--- config.mk ---
export PLATFORM = asap7
export DESIGN_NAME = key_press_scheduler
export DESIGN_NICKNAME = d
export VERILOG_FILES = /design/src/rtl/key_sched_pkg.sv /design/src/rtl/key_debounce.sv /design/src/rtl/key_press_scheduler.sv
export SDC_FILE = /design/constraint.sdc
export NUM_CORES = 1
export LEC_CHECK = 0
export BUFFER_PORTS_ARGS = -buffer_cell BUFx4_ASAP7_75t_R
export CAP_MARGIN = 30
export CORE_MARGIN = 1
export CORE_UTILIZATION = 40
export CORNER = BC
export CTS_CLUSTER_DIAMETER = 50
export CTS_CLUSTER_SIZE = 20
export DETAILED_ROUTE_END_ITERATION = 10
export PLACE_DENSITY = 0.59
export SKIP_CTS_REPAIR_TIMING = 1
export SLEW_MARGIN = 20
export SYNTH_ARGS = -nofsm -noshare
export SYNTH_HDL_FRONTEND = slang
export SYNTH_SLANG_ARGS = --single-unit
--- constraint.sdc ---
# times in ps, capacitances in fF
create_clock -name Clock -period 400 [get_ports Clock]
set_clock_uncertainty 15 [all_clocks]
set_input_delay 60 -clock Clock [delete_from_list [all_inputs] [get_ports Clock]]
set_output_delay 60 -clock Clock [all_outputs]
set_load 5 [all_outputs]
--- src/rtl/key_sched_pkg.sv ---
// Shared types and defaults for the key press scheduler.
// Holds the arbiter state encoding and default sizing constants.
package key_sched_pkg;

    typedef enum logic {
        IDLE,
        OFFER
    } arb_state_e;

    localparam int N_KEYS_DEF   = 4;
    localparam int DEBOUNCE_DEF = 16;

endpackage

--- src/rtl/key_debounce.sv ---
// Per-key two-flop synchroniser, debounce counter and rise detect.
// Ports: Clock, Reset_n, raw (async level), level (debounced), rise (pulse).
module key_debounce
    import key_sched_pkg::*;
#(
    parameter int DEBOUNCE_CYCLES = DEBOUNCE_DEF
) (
    input  logic Clock,
    input  logic Reset_n,
    input  logic raw,
    output logic level,
    output logic rise
);

    localparam int CW = $clog2(DEBOUNCE_CYCLES + 1);

    logic          sync1;
    logic          sync2;
    logic [CW-1:0] cnt;
    logic          differ;
    logic          done;

    assign differ = (sync2 != level);
    assign done   = differ && (cnt == CW'(DEBOUNCE_CYCLES - 1));

    // Combinational so the pending bit sets on the same edge as level.
    assign rise = done && sync2;

    always_ff @(posedge Clock or negedge Reset_n) begin
        if (!Reset_n) begin
            sync1 <= 1'b0;
            sync2 <= 1'b0;
        end else begin
            sync1 <= raw;
            sync2 <= sync1;
        end
    end

    always_ff @(posedge Clock or negedge Reset_n) begin
        if (!Reset_n) begin
            cnt   <= '0;
            level <= 1'b0;
        end else if (!differ) begin
            cnt <= '0;
        end else if (done) begin
            cnt   <= '0;
            level <= sync2;
        end else begin
            cnt <= cnt + CW'(1);
        end
    end

endmodule

--- src/rtl/key_press_scheduler.sv ---
// Debounced key front end with round-robin press delivery (valid/ready).
// Ports: Clock, Reset_n, key_raw, press_ready -> press_valid, press_id,
// key_level, overflow. Define KEY_ACTIVE_LOW_EN for active-low key_raw.
module key_press_scheduler
    import key_sched_pkg::*;
#(
    parameter int N_KEYS          = N_KEYS_DEF,
    parameter int DEBOUNCE_CYCLES = DEBOUNCE_DEF
) (
    input  logic                      Clock,
    input  logic                      Reset_n,
    input  logic [N_KEYS-1:0]         key_raw,
    input  logic                      press_ready,
    output logic                      press_valid,
    output logic [$clog2(N_KEYS)-1:0] press_id,
    output logic [N_KEYS-1:0]         key_level,
    output logic                      overflow
);

    localparam int IW = $clog2(N_KEYS);

    logic [N_KEYS-1:0] key_in;
    logic [N_KEYS-1:0] rise;
    logic [N_KEYS-1:0] pending_q;
    logic [N_KEYS-1:0] pending_d;
    logic [N_KEYS-1:0] clr;
    logic [N_KEYS-1:0] sel;
    logic [N_KEYS-1:0] rest;
    logic [IW-1:0]     ptr_q;
    logic [IW-1:0]     ptr_d;
    logic [IW-1:0]     id_d;
    logic              valid_d;
    logic              ovf_d;
    logic              xfer;
    arb_state_e        state_q;
    arb_state_e        state_d;

`ifdef KEY_ACTIVE_LOW_EN
    assign key_in = ~key_raw;
`else
    assign key_in = key_raw;
`endif

    for (genvar g = 0; g < N_KEYS; g++) begin : g_key
        key_debounce #(
            .DEBOUNCE_CYCLES(DEBOUNCE_CYCLES)
        ) u_deb (
            .Clock  (Clock),
            .Reset_n(Reset_n),
            .raw    (key_in[g]),
            .level  (key_level[g]),
            .rise   (rise[g])
        );
    end

    // First set bit of m searching from p+1 upward, wrapping.
    function automatic logic [IW-1:0] rr_pick(
        input logic [N_KEYS-1:0] m,
        input logic [IW-1:0]     p
    );
        logic [IW-1:0] w;
        int            idx;
        w = '0;
        for (int k = N_KEYS; k >= 1; k--) begin
            idx = (int'(p) + k) % N_KEYS;
            if (m[idx]) w = IW'(idx);
        end
        return w;
    endfunction

    assign xfer = press_valid && press_ready;
    assign sel  = {{(N_KEYS-1){1'b0}}, 1'b1} << press_id;
    assign rest = pending_q & ~sel;

    always_comb begin
        state_d = state_q;
        valid_d = press_valid;
        id_d    = press_id;
        ptr_d   = ptr_q;
        clr     = '0;
        unique case (state_q)
            IDLE: begin
                if (|pending_q) begin
                    id_d    = rr_pick(pending_q, ptr_q);
                    valid_d = 1'b1;
                    state_d = OFFER;
                end
            end
            OFFER: begin
                if (xfer) begin
                    clr   = sel;
                    ptr_d = press_id;
                    if (|rest) begin
                        id_d = rr_pick(rest, press_id);
                    end else begin
                        valid_d = 1'b0;
                        state_d = IDLE;
                    end
                end
            end
            default: begin
                state_d = IDLE;
                valid_d = 1'b0;
            end
        endcase
    end

    // A rise on a bit being transferred re-arms it rather than merging.
    assign pending_d = (pending_q & ~clr) | rise;
    assign ovf_d     = |(rise & pending_q & ~clr);

    always_ff @(posedge Clock or negedge Reset_n) begin
        if (!Reset_n) begin
            state_q     <= IDLE;
            press_valid <= 1'b0;
            press_id    <= '0;
            ptr_q       <= IW'(N_KEYS - 1);
            pending_q   <= '0;
            overflow    <= 1'b0;
        end else begin
            state_q     <= state_d;
            press_valid <= valid_d;
            press_id    <= id_d;
            ptr_q       <= ptr_d;
            pending_q   <= pending_d;
            overflow    <= ovf_d;
        end
    end

endmodule
==> results of run 1 <==
## layer usage
layer | GRT usage (%) | share of wire (%)
M2 | 11.8 | 43
M3 | 9.98 | 50
M4 | 1.96 | 4.6
M5 | 1.52 | 2.3
M6 | 0 | 0
M7 | 0 | 0
## cells in the mapped netlist
master,n
AO21x1,12
AND2x4,2
AND3x1,17
BUFx3,4
AO21x2,2
OR4x1,3
OAI21x1,7
AO22x1,1
AO222x2,1
OA211x2,1
BUFx6f,2
NOR2x1,10
BUFx2,5
OA21x2,8
OR3x1,8
XOR2x2,8
AND5x1,1
INVx1,23
DFFASRHQNx1,43
NAND2x1,14
OAI22x1,1
AOI21x1,5
NAND3x1,1
AND2x2,14
TIEHIx1,1
AO221x1,1
INVx2,4
AND4x1,1
AO32x1,5
OR2x2,8
## flip-flops by register name, summed over array words and instances, names as in the netlist
| name | cells |
|---|---|
| g_key.u_deb.cnt | 20 |
| g_key.u_deb.level | 4 |
| g_key.u_deb.sync1 | 4 |
| g_key.u_deb.sync2 | 4 |
| pending_q | 4 |
| press_id | 2 |
| ptr_q | 2 |
| overflow | 1 |
| press_valid | 1 |
| state_q | 1 |
## how the worst min path moves through the flow
stage	endpoint	cells after the start
CTS	g_key[1].u_deb.sync1$_DFF_PN0_	1
finish	g_key[2].u_deb.sync1$_DFF_PN0_	1
detailed placement	g_key[0].u_deb.sync2$_DFF_PN0_	1
global route	g_key[2].u_deb.sync1$_DFF_PN0_	1
global placement	g_key[0].u_deb.sync2$_DFF_PN0_	1
floorplan	g_key[0].u_deb.sync2$_DFF_PN0_	1
## cells in the final DEF, fill, tap and decap left out, types with 2 or more instances in the layout
master,n
INVx4,2
OA21x2,8
INVx2,4
AO21x1,12
BUFx2,8
AND3x1,17
BUFx4,14
NAND2x1,14
AO32x1,5
TIEHIx1,43
AND2x2,14
OR3x1,8
DFFASRHQNx1,43
AOI21x1,5
NOR2x1,10
OAI21x1,7
AND2x4,2
AO21x2,2
OR4x1,3
INVx1,23
XOR2x2,8
OR2x2,8
## area by class of cell
| class | count | area (um2) |
|---|---|---|
| inverter | 27 | 1.24 |
| tap | 64 | 1.87 |
| tie | 43 | 1.88 |
| timing repair buffer | 17 | 1.65 |
| clock buffer | 5 | 0.365 |
| fill | 417 | 39.7 |
| clock inverter | 3 | 0.277 |
| multi-input combinational | 131 | 13.2 |
| sequential | 43 | 16.3 |
## critical path, delay by kind of cell, from the launching register on
family,cells,cell delay (ps)
buffers and inverters,2,54
flip-flops,1,79
## kinds of logic (layout without fill, tap and decap cells)
| group | count (synthesis) | count (layout) | synth area share [%] |
|---|---|---|---|
| other | 1 | 43 | 0.137 |
| AND/OR/NAND/NOR | 79 | 79 | 22.6 |
| AO/OA/AOI/OAI | 44 | 44 | 15.0 |
| buffers and inverters | 38 | 52 | 7.05 |
| XOR/XNOR | 8 | 8 | 4.03 |
| flip-flops | 43 | 43 | 51.2 |
## power groups by stage
stage	clock network (uW)	logic, uW	registers (uW)
detailed placement	0	235	204
global route	89.4	245	203
CTS	84.7	235	200
global placement	0	234	204
floorplan	0	247	170
finish	82.1	235	200
## per-stage QoR
stage                     setup WS [ps]  instance area [um2]  utilization, %
final                               148                 36.8            48.1
after global routing                141                 36.8            48.1
after CTS                           146                 36.6            47.8
after detailed placement            177                 36.0            47.0
after global placement              179                 36.0            47.0
after floorplan                     208                 33.7               -
==> results.sh, run 1 <==
export IMPL_core_area_um2=76.5
export IMPL_clk_path_buf_depth=2
export IMPL_yosys_area_top_type="DFFASRHQNx1"
export IMPL_p_sw_share_pct=42.1
export IMPL_critPathCapture="press_id[0]"
export IMPL_drtPass1Iterations=3
export IMPL_ys_warn_count=1
export IMPL_pwr_share_clk_pct=15.9
export IMPL_endpoint_kind="output port"
export IMPL_total_power_uw=518
export IMPL_std_cell_rows=32
export IMPL_design_die_area_um2=119
export IMPL_clk_pin_slew_ps=31
export IMPL_path_max_fanout=12
export IMPL_maxSlewHeadroom_pct=73.6
export IMPL_m3_length_um=240
export IMPL_status="finished, final reports clean"
export IMPL_finalSetupTns_ps=0
export IMPL_drv_cap=0
export IMPL_cts_htree_levels=2
export IMPL_yosysTopAreaCellShare_pct=51.2
export IMPL_power_switching_uw=218
export IMPL_die_y_um=10.9
export IMPL_whs_ps=4.42
export IMPL_grt_overflow_total=0
export IMPL_setup_viol=0
export IMPL_ys_top_cells_by_area="DFFASRHQNx1, AND3x1, XOR2x2"
export IMPL_fin_crit_sh_pct=63.1
export IMPL_wl_m2_um=206
export IMPL_wl_per_cell_um=1.44
export IMPL_dp_hpwl_um=344
export IMPL_fmax_ghz=3.96
export IMPL_power_density_nw_per_um2=14100
export IMPL_cts_tree="built"
export IMPL_m4_length_um=22
export IMPL_startpoint="press_id[0]$_DFFE_PN0P_"
export IMPL_combPwrFrac_pct=45.5
export IMPL_slowest_stage="DFFASRHQNx1"
export IMPL_synthCells=213
export IMPL_slowest_delay_ps=79
export IMPL_reg2reg_from="press_id[0]$_DFFE_PN0P_"
export IMPL_slew_viol_final=0
export IMPL_seqPwrFrac_pct=38.7
export IMPL_synth_cell_types=30
export IMPL_nNetsFinal=275
export IMPL_tightestPinTransition_ps=84.3
export IMPL_n_antenna_cell=0
export IMPL_clock_sinks=43
export IMPL_instances_no_fill=333
export IMPL_ff2ff_path_depth=6
export IMPL_p_leak_uw=0.0170
export IMPL_ant_nets=0
export IMPL_rsz0062_at_grt="false"
export IMPL_io_pins=15
export IMPL_drc=0
export IMPL_vias_per_cell=5.99
export IMPL_placedCellCount=322
export IMPL_critPathArrivalTime_ps=177
export IMPL_hp_start="key_raw[2]"
export IMPL_yosysSeqAreaShare_pct=51.2
export IMPL_drive_above_1_share_pct=27.1
export IMPL_place_gp_congestion=0.540
export IMPL_internal_power_uw=300
export IMPL_clockRootBuffer="BUFx2"
export IMPL_clock_latency_ps=43
export IMPL_ys_ff_latch=43
export IMPL_syn_area_um2=31.8
export IMPL_drt_initial_drc_count=36
export IMPL_hold_viol=0
export IMPL_start_util_pct=41.6
export IMPL_syn_to_final_growth_pct=15.7
export IMPL_grt_pass1_wl_um=804
export IMPL_min_path_type="input pin to flip-flop"
export IMPL_finalCriticalPeriod_ps=252
export IMPL_r2r_end="press_id[0]$_DFFE_PN0P_"
export IMPL_track_usage_pct=5.15
export IMPL_crit_type="flip-flop to output port"
export IMPL_ir_drop_v=0.00305
export IMPL_io_buffers=14
export IMPL_first_global_vias=1767
export IMPL_postSynthAreaPerCell_um2=0.149
export IMPL_die_w_um=10.9
export IMPL_numCtsBuffers=5
export IMPL_drt_total_wl_um=481
export IMPL_crit_chain="INVx2 -> BUFx4"
export IMPL_vias=1994
export IMPL_worst_ep_required_time_ps=325
export IMPL_start_kind="flip-flop"
export IMPL_reg2reg_slack_ps=174
export IMPL_grt_start_max_net_pins=44
No activity file was read; power rests on OpenSTA's default activity.
==> inputs of run 2 (changes only) <==
- ABC_AREA: default -> 1
- PLACE_DENSITY: 0.59 -> 0.6
- clock period: 400 -> 225 ps (I/O delays scaled with it)
==> run 2 against run 1 <==
Effect of this change:
- worst setup slack lost 140 ps
- global-route usage shrank 0.14 points
- power up 120%
- count of clock-buffer cells in the layout is 1 higher
- register-to-register slack got worse by 160 ps
- synthesized cell count increased by 23%
- sequential power increased by 53%
- critical endpoint is now press_id[0]$_DFFE_PN0P_
==> results.sh, run 2 <==
export IMPL_final_fill_count=464
export IMPL_design_die_area_um2=132
export IMPL_yosysSeqAreaShare_pct=45.4
export IMPL_yosysMostFrequentCell="DFFASRHQNx1"
export IMPL_drt_total_wl_um=521
export IMPL_n_antenna_cell=0
export IMPL_worst_ep_required_time_ps=240
export IMPL_critPathArrivalTime_ps=231
export IMPL_clk_path_buf_depth=2
export IMPL_drc=0
export IMPL_rsz0062_at_grt="false"
export IMPL_syn_to_final_growth_pct=18.5
export IMPL_ys_warn_count=1
export IMPL_synth_common_cells="DFFASRHQNx1, INVx1, NAND2x1, NOR2x1, AND3x1"
export IMPL_ant_nets=0
export IMPL_slew_viol_final=0
export IMPL_largest_reg_flops=20
export IMPL_yosys_area_top_type="DFFASRHQNx1"
export IMPL_start_kind="flip-flop"
export IMPL_mostFrequentLayoutCells="DFFASRHQNx1, TIEHIx1, INVx1, NAND2x1, NOR2x1"
export IMPL_cts_htree_levels=2
export IMPL_ir_drop_v=0.00954
export IMPL_clockRootBuffer="BUFx2"
export IMPL_die_y_um=11.5
export IMPL_crit_type="flip-flop to flip-flop"
export IMPL_fmax_ghz=4.64
export IMPL_fin_crit_sh_pct=95.8
export IMPL_min_path_type="input pin to asynchronous set/reset pin"
export IMPL_clk_pin_slew_ps=30
export IMPL_place_gp_congestion=0.515
export IMPL_status="finished, final reports clean"
export IMPL_clock_latency_ps=41
export IMPL_std_cell_rows=34
export IMPL_synth_cell_types=32
export IMPL_dp_hpwl_um=389
export IMPL_start_util_pct=41.6
export IMPL_track_usage_pct=5.01
export IMPL_power_density_nw_per_um2=26200
export IMPL_first_global_vias=2097
export IMPL_ys_dominant_reg_cell="DFFASRHQNx1"
export IMPL_grt_use_m2_pct=11.5
export IMPL_numCtsBuffers=5
export IMPL_die_w_um=11.5
export IMPL_slowest_delay_ps=65
export IMPL_vias=2249
export IMPL_ys_top_cells_by_area="DFFASRHQNx1, NAND2x1, NOR2x1"
export IMPL_nNetsFinal=344
export IMPL_io_pins=15
export IMPL_endpoint_kind="flip-flop"
export IMPL_grt_pass1_wl_um=895
export IMPL_cts_tree="built"
export IMPL_drt_initial_drc_count=44
export IMPL_io_buffers=14
export IMPL_hold_viol=0
export IMPL_instances_no_fill=406
export IMPL_syn_area_um2=35.9
export IMPL_maxSlewHeadroom_pct=78.8
export IMPL_grt_use_m4_pct=1.53
export IMPL_p_leak_uw=0.0202
export IMPL_crit_chain="INVx5 -> NOR2x2 -> NOR2x2 -> INVx2 -> NAND2x2 -> NAND2x2 -> OR3x1 -> AND2x2 -> AOI21x1"
export IMPL_tightestPinTransition_ps=67.7
export IMPL_synthCells=262
export IMPL_grt_busiest_layer="M2"
export IMPL_yosysTopAreaCellShare_pct=45.4
export IMPL_clock_sinks=43
export IMPL_path_max_fanout=6
export IMPL_finalCriticalPeriod_ps=215
export IMPL_vias_per_cell=5.54
export IMPL_postSynthAreaPerCell_um2=0.137
export IMPL_grt_util_m3_pct=10.1
export IMPL_core_area_um2=86.3
export IMPL_ys_ff_latch=43
export IMPL_grt_overflow_total=0
export IMPL_finalSetupTns_ps=0
export IMPL_drv_cap=0
export IMPL_placedCellCount=381
export IMPL_slowest_stage="DFFASRHQNx1"
export IMPL_wl_per_cell_um=1.28
export IMPL_top_register="g_key.u_deb.cnt"
export IMPL_drtPass1Iterations=3
export IMPL_async_flop_share_pct=100
export IMPL_drive_above_1_share_pct=24.0
export IMPL_grt_start_max_net_pins=44
export IMPL_setup_viol=0
## run 2: final cells by class
cell class,instances,area [um2],area share [%]
clock inverters,2,0.175,0.411
clock buffers,6,0.539,1.27
flip-flops and latches,43,16.3,38.3
inverters,48,2.38,5.59
well taps,68,1.98,4.66
repair buffers,37,3.34,7.85
multi-input cells,159,16.0,37.5
tie cells,43,1.88,4.42
## run 2: cells by family after synthesis
group                  after synthesis  synth area share, %
AO/OA/AOI/OAI                       50                 15.0
AND/OR/NAND/NOR                    104                 27.2
flip-flops                          43                 45.4
XOR/XNOR                             5                 2.23
buffers and inverters               59                 10.1
other                                1                0.122
## run 2: layer usage
layer,routed length [um],share of wire (%),vias up
M1,-,-,924
M3,266,51,50
M4,26,5.0,14
M5,10,1.9,0
M7,0,0,-
M6,0,0,0
M2,217,42,1261
## run 2: path summary, 6_finish.rpt
check | start | to | slack, ps | cells after the start
max | press_id[1]$_DFFE_PN0P_ | press_id[0]$_DFFE_PN0P_ | 10 | 9
min | Reset_n | pending_q[1]$_DFF_PN0_ | 8 | 3
max reg2reg | press_id[1]$_DFFE_PN0P_ | press_id[0]$_DFFE_PN0P_ | 10 | 9
min reg2reg | g_key[1].u_deb.sync1$_DFF_PN0_ | g_key[1].u_deb.sync2$_DFF_PN0_ | 15 | 1
max in group asynchronous | Reset_n | press_id[0]$_DFFE_PN0P_ | 141 | 4
min in group Clock | key_raw[3] | g_key[3].u_deb.sync1$_DFF_PN0_ | 15 | 4
## run 2: critical path: cells and delay by family (launching register included)
family,cells,cell delay [ps]
buffers and inverters,2,26
AOI/OAI and AO/OA,1,7
and+or+nand+nor,6,88
DFF,1,65
## run 2: metrics by stage
stage                     area [um2]  utilization, %  hold WS, ps  total power, uW  setup slack [ps]
after floorplan                 37.7               -        -7.04              902              21.5
after global placement          40.5            47.0         16.0              947              13.2
after detailed placement        40.5            47.0         16.9              946              10.8
after CTS                       41.2            47.8        -23.0             1100              7.43
after global routing            42.5            49.3         6.79             1160              2.40
final                           42.5            49.3         7.85             1110              9.55
## run 2: report_power, final
| group | total [uW] | internal [uW] | switching (uW) |
|---|---|---|---|
| clock | 156 | 56.9 | 98.8 |
| combinational | 651 | 258 | 393 |
| sequential | 306 | 257 | 49.3 |
| total | 1110 | 572 | 541 |
==> inputs of run 3 (changes only) <==
==> constraint.sdc (replaced) <==
# times in ps, capacitances in fF
create_clock -name Clock -period 225 [get_ports Clock]
set_clock_uncertainty 15 [all_clocks]
set_input_delay 22.5 -clock Clock [delete_from_list [all_inputs] [get_ports Clock]]
set_output_delay 22.5 -clock Clock [all_outputs]
set_load 5 [all_outputs]
==> run 3 against run 2 <==
Effect of this change:
- flip-flop and latch count did not move
- die area did not move
- fmax barely moved
- combinational power barely moved
- critical path type unchanged
- via count rose by 0.18%
- largest cell class unchanged
==> results.sh, run 3 (synthesis gave the netlist of run 2 again) <==
export IMPL_vias_per_cell=5.52
export IMPL_fmax_ghz=4.64
export IMPL_crit_type="flip-flop to flip-flop"
export IMPL_track_usage_pct=5.01
export IMPL_top_register="g_key.u_deb.cnt"
export IMPL_design_die_area_um2=132
export IMPL_io_pins=15
export IMPL_vias=2253
export IMPL_fin_area_um2=42.7
export IMPL_ant_nets=0
export IMPL_critPathArrivalTime_ps=231
export IMPL_clockRootBuffer="BUFx2"
export IMPL_ir_drop_v=0.00954
export IMPL_power_density_nw_per_um2=26100
export IMPL_fin_crit_sh_pct=95.8
export IMPL_clock_latency_ps=41
export IMPL_setup_viol=0
export IMPL_endpoint_kind="flip-flop"
export IMPL_worst_ep_required_time_ps=240
export IMPL_finalSetupTns_ps=0
export IMPL_numCtsBuffers=5
export IMPL_p_leak_uw=0.0203
export IMPL_start_util_pct=41.6
export IMPL_grt_overflow_total=0
export IMPL_crit_chain="INVx5 -> NOR2x2 -> NOR2x2 -> INVx2 -> NAND2x2 -> NAND2x2 -> OR3x1 -> AND2x2 -> AOI21x1"
export IMPL_first_global_vias=2097
export IMPL_place_gp_congestion=0.515
export IMPL_dp_hpwl_um=389
export IMPL_clk_path_buf_depth=2
export IMPL_slew_viol_final=0
export IMPL_tightestPinTransition_ps=138
export IMPL_cts_tree="built"
export IMPL_drc=0
export IMPL_slowest_stage="DFFASRHQNx1"
export IMPL_wl_per_cell_um=1.29
export IMPL_drt_initial_drc_count=57
export IMPL_clock_sinks=43
export IMPL_die_y_um=11.5
export IMPL_cts_htree_levels=2
export IMPL_drt_total_wl_um=525
export IMPL_io_buffers=14
export IMPL_mostFrequentLayoutCells="DFFASRHQNx1, TIEHIx1, INVx1, NAND2x1, NOR2x1"
export IMPL_status="finished, final reports clean"
export IMPL_grt_pass1_wl_um=895
export IMPL_drtPass1Iterations=3
export IMPL_die_w_um=11.5
export IMPL_drive_above_1_share_pct=24.4
export IMPL_post_route_util_pct=49.5
export IMPL_clk_pin_slew_ps=30
export IMPL_rsz0062_at_grt="false"
export IMPL_n_antenna_cell=0
export IMPL_largest_reg_flops=20
export IMPL_finalCriticalPeriod_ps=216
export IMPL_hold_viol=0
export IMPL_dpl_instance_area_um2=40.5
export IMPL_min_path_type="input pin to flip-flop"
export IMPL_grt_start_max_net_pins=44
export IMPL_maxSlewHeadroom_pct=56.8
export IMPL_instances_no_fill=408
export IMPL_path_max_fanout=6
export IMPL_slowest_delay_ps=65
export IMPL_core_area_um2=86.3
export IMPL_nNetsFinal=346
export IMPL_drv_cap=0
export IMPL_placedCellCount=381
export IMPL_syn_to_final_growth_pct=18.9
export IMPL_start_kind="flip-flop"
export IMPL_whs_ps=3.49
export IMPL_std_cell_rows=34
[run 3: cell count changes in the layout (fill, tap and decap cells not counted), sizes merged]
cell	previous run	this run
BUF	43	45
[run 3: worst paths after layout]
check / depth (start not counted) / from / slack (ps) / to
worst max-delay path: 9 / press_id[1]$_DFFE_PN0P_ / 9 / press_id[0]$_DFFE_PN0P_
min in group asynchronous: 5 / Reset_n / 9 / ptr_q[0]$_DFFE_PN1P_
worst min-delay path: 4 / key_raw[2] / 3 / g_key[2].u_deb.sync1$_DFF_PN0_
worst max register to register: 9 / press_id[1]$_DFFE_PN0P_ / 9 / press_id[0]$_DFFE_PN0P_
worst min register to register: 1 / g_key[1].u_deb.sync1$_DFF_PN0_ / 14 / g_key[1].u_deb.sync2$_DFF_PN0_
max in group asynchronous: 5 / Reset_n / 124 / g_key[0].u_deb.cnt[3]$_DFF_PN0_
[run 3: per-stage QoR]
step           power [uW]  setup WS [ps]
6_report             1110           9.45
5_1_grt              1160           2.40
4_1_cts              1100           7.43
3_5_place_dp          946           10.8
3_3_place_gp          947           13.2
2_1_floorplan         902           21.5
[run 3: power by group]
part / internal, uW / switching, uW / total, uW
logic: 258 / 393 / 652
clock network: 56.9 / 99.3 / 156
registers: 257 / 49.4 / 307
[run 3: layout make-up]
type                            instances  area (um2)
Clock buffer                            6       0.539
Clock inverter                          2       0.175
Fill cell                             470        43.6
Inverter                               48        2.38
Multi-Input combinational cell        159        16.0
Sequential cell                        43        16.3
Tap cell                               68        1.98
Tie cell                               43        1.88
Timing Repair Buffer                   39        3.48
[run 3: routing by layer]
| metal | up-vias | routed length (um) | share of wire [%] | GRT usage (%) |
|---|---|---|---|---|
| M7 | - | 0 | 0 | 0 |
| M6 | 0 | 0 | 0 | 0 |
| M5 | 0 | 11 | 2.1 | 1.34 |
| M4 | 14 | 26 | 5.0 | 1.53 |
| M3 | 52 | 269 | 51 | 10.1 |
| M2 | 1259 | 218 | 42 | 11.5 |
| M1 | 928 | - | - | - |
[run 3: worst max-delay path: cells and delay by family, from the launching register on]
family	cells	cell delay, ps
and+or+nand+nor	6	88
AOI/OAI and AO/OA	1	7
DFF	1	65
buffers and inverters	2	26
